`src/rtl/act_lut_arbiter.sv`:
```
// Arbiter sharing one activation LUT between the reg_holder path (requester 0)
// and the GSRAM path (requester 1). Round-robin grant with optional burst lock;
// the LUT read pipeline is tracked so each result returns to its issuer with its tag.
module act_lut_arbiter #(
  parameter int unsigned AW      = 8,
  parameter int unsigned DW      = 16,
  parameter int unsigned TW      = 4,
  parameter int unsigned LUT_LAT = 1
) (
  input  logic          clk,
  input  logic          reset,
  input  logic          req0,
  input  logic          req1,
  input  logic [AW-1:0] addr0,
  input  logic [AW-1:0] addr1,
  input  logic [TW-1:0] tag0,
  input  logic [TW-1:0] tag1,
  input  logic          lock0,
  input  logic          lock1,
  output logic          gnt0,
  output logic          gnt1,
  output logic          lut_en,
  output logic [AW-1:0] lut_addr,
  output logic          LUT_mux,
  input  logic [DW-1:0] lut_dout,
  output logic          rsp_valid0,
  output logic          rsp_valid1,
  output logic [DW-1:0] rsp_data,
  output logic [TW-1:0] rsp_tag,
  output logic [1:0]    inflight,
  input  logic          stat_clr,
  output logic [15:0]   gcnt0,
  output logic [15:0]   gcnt1
);

  if (LUT_LAT < 1 || LUT_LAT > 3) begin : g_bad_lat
    $error("act_lut_arbiter: LUT_LAT must be 1..3");
  end

  // Marks the output stage, whose entry retires this cycle and is no longer in flight.
  localparam logic [LUT_LAT-1:0] LastStage = LUT_LAT'(1) << (LUT_LAT - 1);

  logic                      rr_q;        // 0: requester 0 has priority
  logic                      lock_vld_q;
  logic                      lock_id_q;
  logic                      xfer;
  logic                      xfer_src;
  logic                      xfer_lock;
  logic [TW-1:0]             xfer_tag;
  logic [LUT_LAT-1:0]        vld_d,  vld_q;
  logic [LUT_LAT-1:0]        src_d,  src_q;
  logic [LUT_LAT-1:0][TW-1:0] tag_d, tag_q;
  logic                      rsp_vld;
  logic [15:0]               gcnt0_q, gcnt1_q;

  // Grant selection: lock owner first, then a lone requester, then round-robin.
  always_comb begin
    gnt0 = 1'b0;
    gnt1 = 1'b0;
    if (lock_vld_q && !lock_id_q && req0) begin
      gnt0 = 1'b1;
    end else if (lock_vld_q && lock_id_q && req1) begin
      gnt1 = 1'b1;
    end else if (req0 && !req1) begin
      gnt0 = 1'b1;
    end else if (req1 && !req0) begin
      gnt1 = 1'b1;
    end else if (req0 && req1) begin
      gnt0 = ~rr_q;
      gnt1 = rr_q;
    end
  end

  // LUT-side mux of the granted request; idle drives zeros.
  always_comb begin
    xfer      = gnt0 | gnt1;
    xfer_src  = gnt1;
    lut_en    = xfer;
    LUT_mux   = gnt1;
    lut_addr  = '0;
    xfer_tag  = '0;
    xfer_lock = 1'b0;
    if (gnt1) begin
      lut_addr  = addr1;
      xfer_tag  = tag1;
      xfer_lock = lock1;
    end else if (gnt0) begin
      lut_addr  = addr0;
      xfer_tag  = tag0;
      xfer_lock = lock0;
    end
  end

  // Round-robin pointer and lock owner; lock drops on any cycle without a transfer
  // because an owner still requesting would have been granted.
  always_ff @(posedge clk) begin
    if (reset) begin
      rr_q       <= 1'b0;
      lock_vld_q <= 1'b0;
      lock_id_q  <= 1'b0;
    end else if (xfer) begin
      rr_q       <= ~xfer_src;
      lock_vld_q <= xfer_lock;
      lock_id_q  <= xfer_src;
    end else begin
      lock_vld_q <= 1'b0;
    end
  end

  // Response pipeline next state: stage 0 takes the new transfer, others shift.
  assign vld_d[0] = xfer;
  assign src_d[0] = xfer_src;
  assign tag_d[0] = xfer_tag;
  for (genvar g = 1; g < LUT_LAT; g++) begin : g_shift
    assign vld_d[g] = vld_q[g-1];
    assign src_d[g] = src_q[g-1];
    assign tag_d[g] = tag_q[g-1];
  end

  // Response pipeline registers; reset discards anything in flight.
  always_ff @(posedge clk) begin
    if (reset) begin
      vld_q <= '0;
      src_q <= '0;
      tag_q <= '0;
    end else begin
      vld_q <= vld_d;
      src_q <= src_d;
      tag_q <= tag_d;
    end
  end

  // The last stage lines up with the LUT output cycle, so lut_dout is forwarded there.
  always_comb begin
    rsp_vld    = vld_q[LUT_LAT-1];
    rsp_valid0 = rsp_vld & ~src_q[LUT_LAT-1];
    rsp_valid1 = rsp_vld &  src_q[LUT_LAT-1];
    rsp_data   = rsp_vld ? lut_dout : '0;
    rsp_tag    = rsp_vld ? tag_q[LUT_LAT-1] : '0;
  end

  assign inflight = 2'($countones(vld_q & ~LastStage)) + 2'(xfer);

  // Saturating grant counters; clear wins over a same-cycle increment.
  always_ff @(posedge clk) begin
    if (reset || stat_clr) begin
      gcnt0_q <= '0;
      gcnt1_q <= '0;
    end else begin
      if (gnt0 && gcnt0_q != 16'hFFFF) gcnt0_q <= gcnt0_q + 16'd1;
      if (gnt1 && gcnt1_q != 16'hFFFF) gcnt1_q <= gcnt1_q + 16'd1;
    end
  end

  assign gcnt0 = gcnt0_q;
  assign gcnt1 = gcnt1_q;

endmodule

```
`config.mk`:
```
export PLATFORM = ihp-sg13g2
export DESIGN_NAME = act_lut_arbiter
export DESIGN_NICKNAME = d
export VERILOG_FILES = /design/src/rtl/act_lut_arbiter.sv
export SDC_FILE = /design/constraint.sdc
export NUM_CORES = 1
export LEC_CHECK = 0
export BUFFER_PORTS_ARGS = -buffer_cell sg13g2_buf_2
export CAP_MARGIN = 30
export CORE_UTILIZATION = 49
export DETAILED_ROUTE_END_ITERATION = 7
export HOLD_SLACK_MARGIN = 0.15
export PLACE_DENSITY = 0.83
export SLEW_MARGIN = 20
export SYNTH_ARGS = -nofsm -noshare
export SYNTH_HDL_FRONTEND = slang
export SYNTH_SLANG_ARGS = --single-unit
```
`constraint.sdc`:
```
create_clock -name clk -period 1.55 [get_ports clk]
set_input_delay 0.155 -clock clk [delete_from_list [all_inputs] [get_ports clk]]
set_output_delay 0.155 -clock clk [all_outputs]
set_load 0.05 [all_outputs]
```
==> flow_summary.toml, run 1 <==
[place]
gp_congestion = 0.4874
place.port_buffers = 113
place_area_um2 = 5447
place_hpwl_mm = 7.886

[worst_setup_path]
rr_endpoint = "tag_q[0]"
path_max_fanout = 8
r2r_setup_slack_ns = 0.10
r2r_cells = 7
crit_path_end_kind = "register"
crit_required_ns = 1.65
crit_arrival_ns = 1.55
start_kind = "register"
reg2reg_from = "lock_vld_q"
crit_type = "reg -> reg"

[timing]
setup_tns_ns = 0
hold_ws_ns = 0.1802
worst_pin_slew_ns = 0.3544
relSlewSlack_pct = 85.87
max_freq_ghz = 0.6919
fin_skew_ns = 0.004943
maxSlewViolCount = 0
drv_fanout = 0
setup_violations = 0
rsz0062_at_grt = "no"
hold_viol = 0
period_needed_ns = 1.445
fin_crit_sh_pct = 93.25

[detailed_routing]
num_vias = 2318
route.metal3.wl_mm = 4.669
drtIter0Drc = 179
drt_first_pass_iters = 4
drc = 0
wl_metal2_mm = 4.889
viasPerCell = 5.117
wl_metal4_um = 185
avgRoutedWirePerCell_um = 21.51
ant_nets = 0
routed.top_layer = "Metal4"
wl_mm = 9.744

[clock_tree]
cts_buffer_depth = 2
clk_pin_slew_ns = 0.04
cts_max_level = 3
clk_root_buffer_cell = "buf_4"
clock_latency_ns = 0.22
cts_made_buffers = 9
cts_tree = "done"
cts.sinks = 41

[global_route]
gr-usage-all-layers_pct = 7.969
antenna_found_initial = 0
grt_pass1_vias = 2248
grt_max_degree = 9
grt_overflow_total = 0
grt_pass1_wl_mm = 14.50

[flow_run]
cap_viol_max_count = 0

[min_path]
hold_class = "in -> reg"
hold_depth = 4
min_to = "lock_id_q"
min_from = "req0"

[power]
leakage_uw = 0.1642
ir_drop_mv = 2.539
cellPowerDensity_nw_per_um2 = 382.7

[final_layout]
mostFrequentLayoutCells = "buf_2, dfrbpq_1, tiehi"
final_area_um2 = 5802
num_antenna_cells = 0
final_nets = 495
area_growth_syn_to_layout_pct = 39.96
fin_util_pct = 72.80
final_common_cell = "buf_2"
drive_gt1_share_pct = 28.70

[floorplanning]
start_util_pct = 52.01
num_rows = 23
boundaryPins = 115
dieWidth_um = 127.0
fp.dieArea_um2 = 16130
chipHeight_um = 127.0
tap_cells = 0
core_um2 = 7971

[logic_synthesis]
ys_warn_count = 1
ys_seq_area_share_pct = 48.45
ys_types = 34
syn_avg_cell_area_um2 = 15.30
syn-cell-area_um2 = 4146
postSynthCellCount = 271
ys_ff_latch = 41

[outcome]
outcome = "complete, no violations"
-- registers in the layout (all words and copies together), names as in the netlist --
signal	cells
gcnt0	16
gcnt1	16
tag_q	4
lock_id_q	1
lock_vld_q	1
rr_q	1
rsp_vld	1
src_q	1
-- per-stage QoR --
stage / power [µW] / cells / worst slack, ns
finish: 2221 / 453 / 0.1047
global route: 2302 / 453 / 0.002317
CTS: 2230 / 451 / 0.003867
detailed placement: 1748 / 425 / 0.2151
global placement: 1743 / 425 / 0.2822
floorplan: 1649 / 311 / 0.1976
-- cell type report --
class,instances,area [µm²]
repair buffers,141,1328
clock inverters,7,38.10
inverters,20,110.7
flip-flops and latches,41,2009
tie cells,42,304.8
clock buffers,9,130.6
fillers,405,2168
multi-input cells,193,1882
-- cell usage after synthesis (all sizes together) --
library cell	instances	area [µm²]
nor4	8	108.9
nand2b	1	9.072
buf	14	117.9
a22oi	2	21.70
inv	20	110.7
a221oi	1	14.52
mux2	2	36.29
nand2	17	127.0
a21oi	18	163.3
or3	5	63.50
or2	3	27.22
nand4	5	54.43
dfrbpq	41	2009
xnor2	9	130.6
nand3	17	154.2
o21ai	22	199.6
xor2	1	14.52
nor3	15	143.3
nor2	29	210.5
or4	1	14.52
and3	3	38.10
tielo	1	7.258
and4	6	87.09
a21o	2	25.40
tiehi	1	7.258
dlygate4sd2	1	14.52
and2	24	217.7
nor2b	2	18.14
-- worst max-delay path, cell delays in order (launching register included) --
cell           delay, ns
dfrbpq_1            0.19
mux2_1              0.17
a21o_2              0.20
inv_2               0.08
buf_1               0.15
nand2_1             0.08
a21oi_1             0.08
dlygate4sd3_1       0.39
-- kinds of logic after synthesis --
family | Yosys count | synth area share [%]
simple gates | 136 | 30.72
mux | 2 | 0.8753
buf+inv | 35 | 5.864
flops | 41 | 48.45
compound gates | 45 | 10.24
other cells | 2 | 0.3501
xor+xnor | 10 | 3.501
-- layer usage --
| metal | track usage (%) | vias to the layer above |
|---|---|---|
| Metal3 | 12.75 | 32 |
| Metal4 | 0 | 0 |
| Metal5 | 0 | - |
| Metal1 | - | 1270 |
| Metal2 | 19.96 | 1016 |
-- worst max path at each step --
stage                        to  startpoint  slack [ns]
floorplan              gcnt1[9]    gcnt1[0]        0.20
global placement       gcnt0[9]  lock_vld_q        0.28
detailed placement     gcnt1[9]    gcnt1[0]        0.22
CTS                 lut_addr[7]  lock_vld_q       0.004
global route        lut_addr[2]  lock_vld_q       0.002
finish                 tag_q[0]  lock_vld_q        0.10
-- timing repair --
item                                   CTS  global route
setup endpoints to repair                0            11
endpoints found under the hold margin    5             0
hold buffers                            10             0
setup buffers                            0             2
gates resized for setup                  0             3
-- power breakdown --
group	switching, µW	internal, µW
combinational	192	108
sequential	6.91	1450
clock	240	227
total	439	1780
Note: power is estimated with default switching activity, not from simulation.
==> inputs of run 2 (changes only) <==
--- a/config.mk
+++ b/config.mk
@@ -7,10 +7,11 @@
 export LEC_CHECK = 0
 export BUFFER_PORTS_ARGS = -buffer_cell sg13g2_buf_2
 export CAP_MARGIN = 30
-export CORE_UTILIZATION = 49
+export CORE_UTILIZATION = 53
 export DETAILED_ROUTE_END_ITERATION = 7
 export HOLD_SLACK_MARGIN = 0.15
-export PLACE_DENSITY = 0.83
+export PLACE_DENSITY = 0.89
+export RECOVER_POWER = 25
 export SLEW_MARGIN = 20
 export SYNTH_ARGS = -nofsm -noshare
 export SYNTH_HDL_FRONTEND = slang
==> constraint.sdc (replaced) <==
create_clock -name clk -period 1.7 [get_ports clk]
set_input_delay 0.17 -clock clk [delete_from_list [all_inputs] [get_ports clk]]
set_output_delay 0.17 -clock clk [all_outputs]
set_load 0.05 [all_outputs]
==> run 2 against run 1 <==
Against the previous run: first-iteration DRC count decreased by 19%; sequential share of layout area is 0.39 points higher; utilization is 2.3 points higher; total power is 8.6% lower; register-to-register slack improved by 0.02 ns; critical path type unchanged.
==> flow_summary.toml, run 2 (synthesis results as in run 1) <==
[power]
pwr-share-comb_pct = 13.4
p_seq_share_pct = 65.2
power_frac_clock_pct = 21.3
ir_drop_mv = 2.315
switching_share_pct = 20.13
leakage_uw = 0.1448
cellPowerDensity_nw_per_um2 = 353.9
p_int_uw = 1622
power.switching_uw = 408.7
total_power_uw = 2031

[clock_tree]
clock_latency_ns = 0.23
clk_root_buffer_cell = "buf_4"
cts_tree = "done"
cts_made_buffers = 9
cts.sinks = 41
cts_buffer_depth = 2
clk_pin_slew_ns = 0.05
cts_max_level = 3

[detailed_routing]
wl_mm = 10.09
drtIter0Drc = 145
avgRoutedWirePerCell_um = 22.33
ant_nets = 0
drc = 0
wl_metal4_um = 302
num_vias = 2407
drt_first_pass_iters = 4
route.metal3.wl_mm = 4.367
viasPerCell = 5.325
wl_metal2_mm = 5.424

[timing]
hold_viol = 0
rsz0062_at_grt = "no"
maxSlewViolCount = 0
setup_tns_ns = 0
relSlewSlack_pct = 85.96
fin_crit_sh_pct = 92.91
worst_pin_slew_ns = 0.3520
drv_fanout = 0
hold_ws_ns = 0.1836
period_needed_ns = 1.579
finalWorstSetupSlack_ns = 0.1206
max_freq_ghz = 0.6331
setup_violations = 0
fin_skew_ns = 0.003506

[flow_run]
cap_viol_max_count = 0

[global_route]
grt_pass1_wl_mm = 15.54
antenna_found_initial = 0
gr-usage-all-layers_pct = 9.086
grt_overflow_total = 0
grt_pass1_vias = 2305
grt_max_degree = 9

[final_layout]
seq_area_um2 = 2009
final_nets = 494
drive_gt1_share_pct = 22.35
num_antenna_cells = 0
final_common_cell = "buf_2"
final_area_um2 = 5737
n_fill_cell = 385
mostFrequentLayoutCells = "buf_2, buf_1, dfrbpq_1, tiehi, nor2_1"
multi_input_area_um2 = 1880
area_growth_syn_to_layout_pct = 38.38

[place]
place_hpwl_mm = 8.153
place.port_buffers = 113
place_area_um2 = 5445
gp_congestion = 0.5997
place_ws_ns = 0.3537

[floorplanning]
num_rows = 23
core_um2 = 7637
fp.dieArea_um2 = 15240
start_util_pct = 54.29
tap_cells = 0
chipHeight_um = 123.4
boundaryPins = 115
dieWidth_um = 123.4

[outcome]
outcome = "complete, no violations"

[worst_setup_path]
path_max_fanout = 8
start_kind = "register"
crit_path_end_kind = "register"
crit_arrival_ns = 1.70
crit_required_ns = 1.82
crit_type = "reg -> reg"

[min_path]
hold_class = "in -> reg"
==> run 2: cell count changes in the layout (fill, tap and decap cells not counted) <==
cell    delta
a21o_2     -1
buf_4      -1
buf_2     -27
buf_1     +27
a21o_1     +1
==> run 2: worst paths after layout <==
kind,end,slack (ns),depth (start not counted),from
max reg2reg,tag_q[0],0.12,8,lock_vld_q
min reg2reg,gcnt1[4],0.30,2,gcnt1[4]
min,lock_id_q,0.18,4,req0
max,tag_q[0],0.12,8,lock_vld_q
==> run 2: through the flow <==
stage | util, % | instances
CTS | 75.65 | 451
detailed placement | 71.30 | 425
finish | 75.12 | 452
global route | 75.12 | 452
floorplan | - | 311
global placement | 71.30 | 425
==> run 2: critical path, stage by stage, from the launching register on <==
cell and delay (ns):
dfrbpq_1 0.19, mux2_1 0.18, a21o_1 0.19, buf_2 0.15
inv_2 0.06, buf_1 0.15, nand2_1 0.11, a21oi_1 0.07
dlygate4sd3_1 0.37
==> run 2: power groups by stage <==
stage          sequential [µW]  combinational [µW]  clock [µW]
4_1_cts                   1320                 270         443
6_report                  1320                 273         433
2_1_floorplan             1340                 159           0
3_5_place_dp              1340                 254           0
3_3_place_gp              1340                 248           0
5_1_grt                   1320                 291         489
==> run 2: final cells by class <==
type	instances	share of cell area, %
Sequential cell	41	35.01
Multi-Input combinational cell	193	32.76
Timing Repair Buffer	140	22.04
Tie cell	42	5.313
Clock buffer	9	2.277
Inverter	20	1.929
Clock inverter	7	0.6641
==> run 2: timing repair <==
item	CTS	global route
endpoints found under the hold margin	5	0
endpoints found under the setup margin	0	2
setup buffers	0	1
gates resized for setup	0	1
hold buffers	10	0
==> run 2: per-layer routing <==
| layer | GRT usage (%) | up-vias | share of wire (%) |
|---|---|---|---|
| Metal3 | 13.27 | 63 | 43 |
| Metal4 | 0 | 0 | 3.0 |
| Metal2 | 24.57 | 1073 | 54 |
| Metal5 | 0 | - | 0 |
| Metal1 | - | 1271 | - |
==> inputs of run 3 (changes only) <==
--- a/config.mk
+++ b/config.mk
@@ -7,6 +7,7 @@
 export LEC_CHECK = 0
 export BUFFER_PORTS_ARGS = -buffer_cell sg13g2_buf_2
 export CAP_MARGIN = 30
+export CORE_ASPECT_RATIO = 0.6
 export CORE_UTILIZATION = 53
 export DETAILED_ROUTE_END_ITERATION = 7
 export HOLD_SLACK_MARGIN = 0.15
==> run 3 against run 2 <==
Against the previous run: sequential share of layout area decreased by 0.088 points; cell area increased by 0.25%; critical path depth decreased by 1; non-clock buffer count increased by 1; worst hold slack got worse by 0.0031 ns; utilization increased by 3.6 points; critical endpoint is now lut_addr[2]; highest routed layer unchanged.
==> flow_summary.toml, run 3 (synthesis results as in run 1) <==
[final_layout]
n_fill_cell = 330
mostFrequentLayoutCells = "buf_2, dfrbpq_1, tiehi"
instances_no_fill = 453
drive_gt1_share_pct = 23.18
final_common_cell = "buf_2"
num_antenna_cells = 0
final_nets = 495
area_growth_syn_to_layout_pct = 38.73

[timing]
hold_viol = 0
relSlewSlack_pct = 86.55
maxSlewViolCount = 0
setup_violations = 0
drv_fanout = 0
period_needed_ns = 1.546
fin_skew_ns = 0.001327
rsz0062_at_grt = "no"
setup_tns_ns = 0
fin_crit_sh_pct = 90.94
max_freq_ghz = 0.6469
worst_pin_slew_ns = 0.3372

[power]
leakage_uw = 0.1294
pwr-share-comb_pct = 13.6
p_seq_share_pct = 65.2
power.switching_uw = 408.9
power_frac_clock_pct = 21.2
p_int_uw = 1623
ir_drop_mv = 11.94
switching_share_pct = 20.12
cellPowerDensity_nw_per_um2 = 353.3

[flow_run]
cap_viol_max_count = 0

[floorplanning]
tap_cells = 0
num_rows = 17
core_um2 = 7310
boundaryPins = 115
chipHeight_um = 103.5
start_util_pct = 56.71
dieWidth_um = 149.2
fp.dieArea_um2 = 15440

[min_path]
hold_class = "in -> reg"
min_to = "gcnt1[12]"
hold_depth = 3
min_from = "stat_clr"

[detailed_routing]
num_vias = 2389
drtIter0Drc = 148
avgRoutedWirePerCell_um = 22.87
drt_first_pass_iters = 4
ant_nets = 0
viasPerCell = 5.274
drc = 0
wl_mm = 10.36

[worst_setup_path]
r2r_setup_slack_ns = 0.18
rr_endpoint = "lock_vld_q"
path_max_fanout = 8
reg2reg_from = "lock_vld_q"
crit_required_ns = 1.53
crit_path_end_kind = "output port"
crit_type = "reg -> out"
r2r_cells = 8
start_kind = "register"
crit_arrival_ns = 1.38

[clock_tree]
cts_made_buffers = 9
cts_max_level = 3
clk_root_buffer_cell = "buf_4"
cts_resized = 0
cts.sinks = 41
clk_pin_slew_ns = 0.04
clock_latency_ns = 0.22
cts_tree = "done"
cts_buffer_depth = 2

[global_route]
top_usage_layer = "Metal2"
grt_pass1_vias = 2433
grt_pass1_wl_mm = 15.93
grt_max_degree = 9
antenna_found_initial = 0
gr-usage-all-layers_pct = 9.091
grt_use_metal2_pct = 22.17
grt_util_metal3_pct = 14.88
grtUsagemetal4_pct = 0.1190
grt_overflow_total = 0

[place]
place_hpwl_mm = 8.448
place.port_buffers = 113
place_inst = 425
gp_congestion = 0.4867

[outcome]
outcome = "complete, no violations"
run 3: through the flow:
step	cell area, µm²	total power [µW]	setup slack, ns	util, %	hold WS (ns)
after global placement	5449	1590	0.3666	74.53	0.2872
after CTS	5781	2035	0.05077	79.08	0.1690
after floorplan	4436	1503	0.3476	-	0.2758
final	5752	2032	0.1541	78.68	0.1804
after detailed placement	5449	1596	0.3593	74.53	0.2925
after global routing	5752	2103	0.02325	78.68	0.1701
run 3: worst max-delay path, cell delays in order, from the launching register on:
cell      delay, ns
dfrbpq_1       0.18
mux2_1         0.14
a21o_1         0.17
buf_2          0.14
buf_1          0.17
nand3_1        0.12
o21ai_1        0.06
buf_2          0.17
run 3: per-layer routing:
layer   routed length, µm  up-vias
Metal1                  -     1271
Metal2               5187     1056
Metal3               4873       62
Metal4                299        0
Metal5                  0        -
run 3: what timing repair did:
| item | CTS | global route |
|---|---|---|
| setup buffers | 0 | 2 |
| hold buffers | 10 | 0 |
| hold endpoints to repair | 6 | 0 |
| setup endpoints to repair | 0 | 3 |
run 3: power groups by stage:
| stage | Clock [µW] | Combinational [µW] | Sequential (µW) |
|---|---|---|---|
| after floorplan | 0 | 159 | 1340 |
| after global placement | 0 | 249 | 1340 |
| after detailed placement | 0 | 254 | 1340 |
| after CTS | 438 | 271 | 1330 |
| after global routing | 482 | 296 | 1320 |
| final | 431 | 276 | 1330 |
run 3: worst max-delay path by stage:
stage	start	to	slack, ns	cells after the start
after CTS	lock_vld_q	lock_vld_q	0.05	8
after detailed placement	lock_vld_q	LUT_mux	0.36	6
after floorplan	gcnt1[0]	gcnt1[9]	0.35	6
after global placement	lock_vld_q	LUT_mux	0.37	6
after global routing	rr_q	lut_addr[5]	0.02	7
final	lock_vld_q	lut_addr[2]	0.15	7
run 3: layout make-up:
cell class                 instances  area [µm²]  share of cell area [%]
timing repair buffer             141        1279                   22.24
tie                               42       304.8                   5.300
multi-input combinational        193        1880                   32.68
clock buffer                       9       130.6                   2.271
clock inverter                     7       38.10                  0.6625
sequential                        41        2009                   34.92
inverter                          20       110.7                   1.924
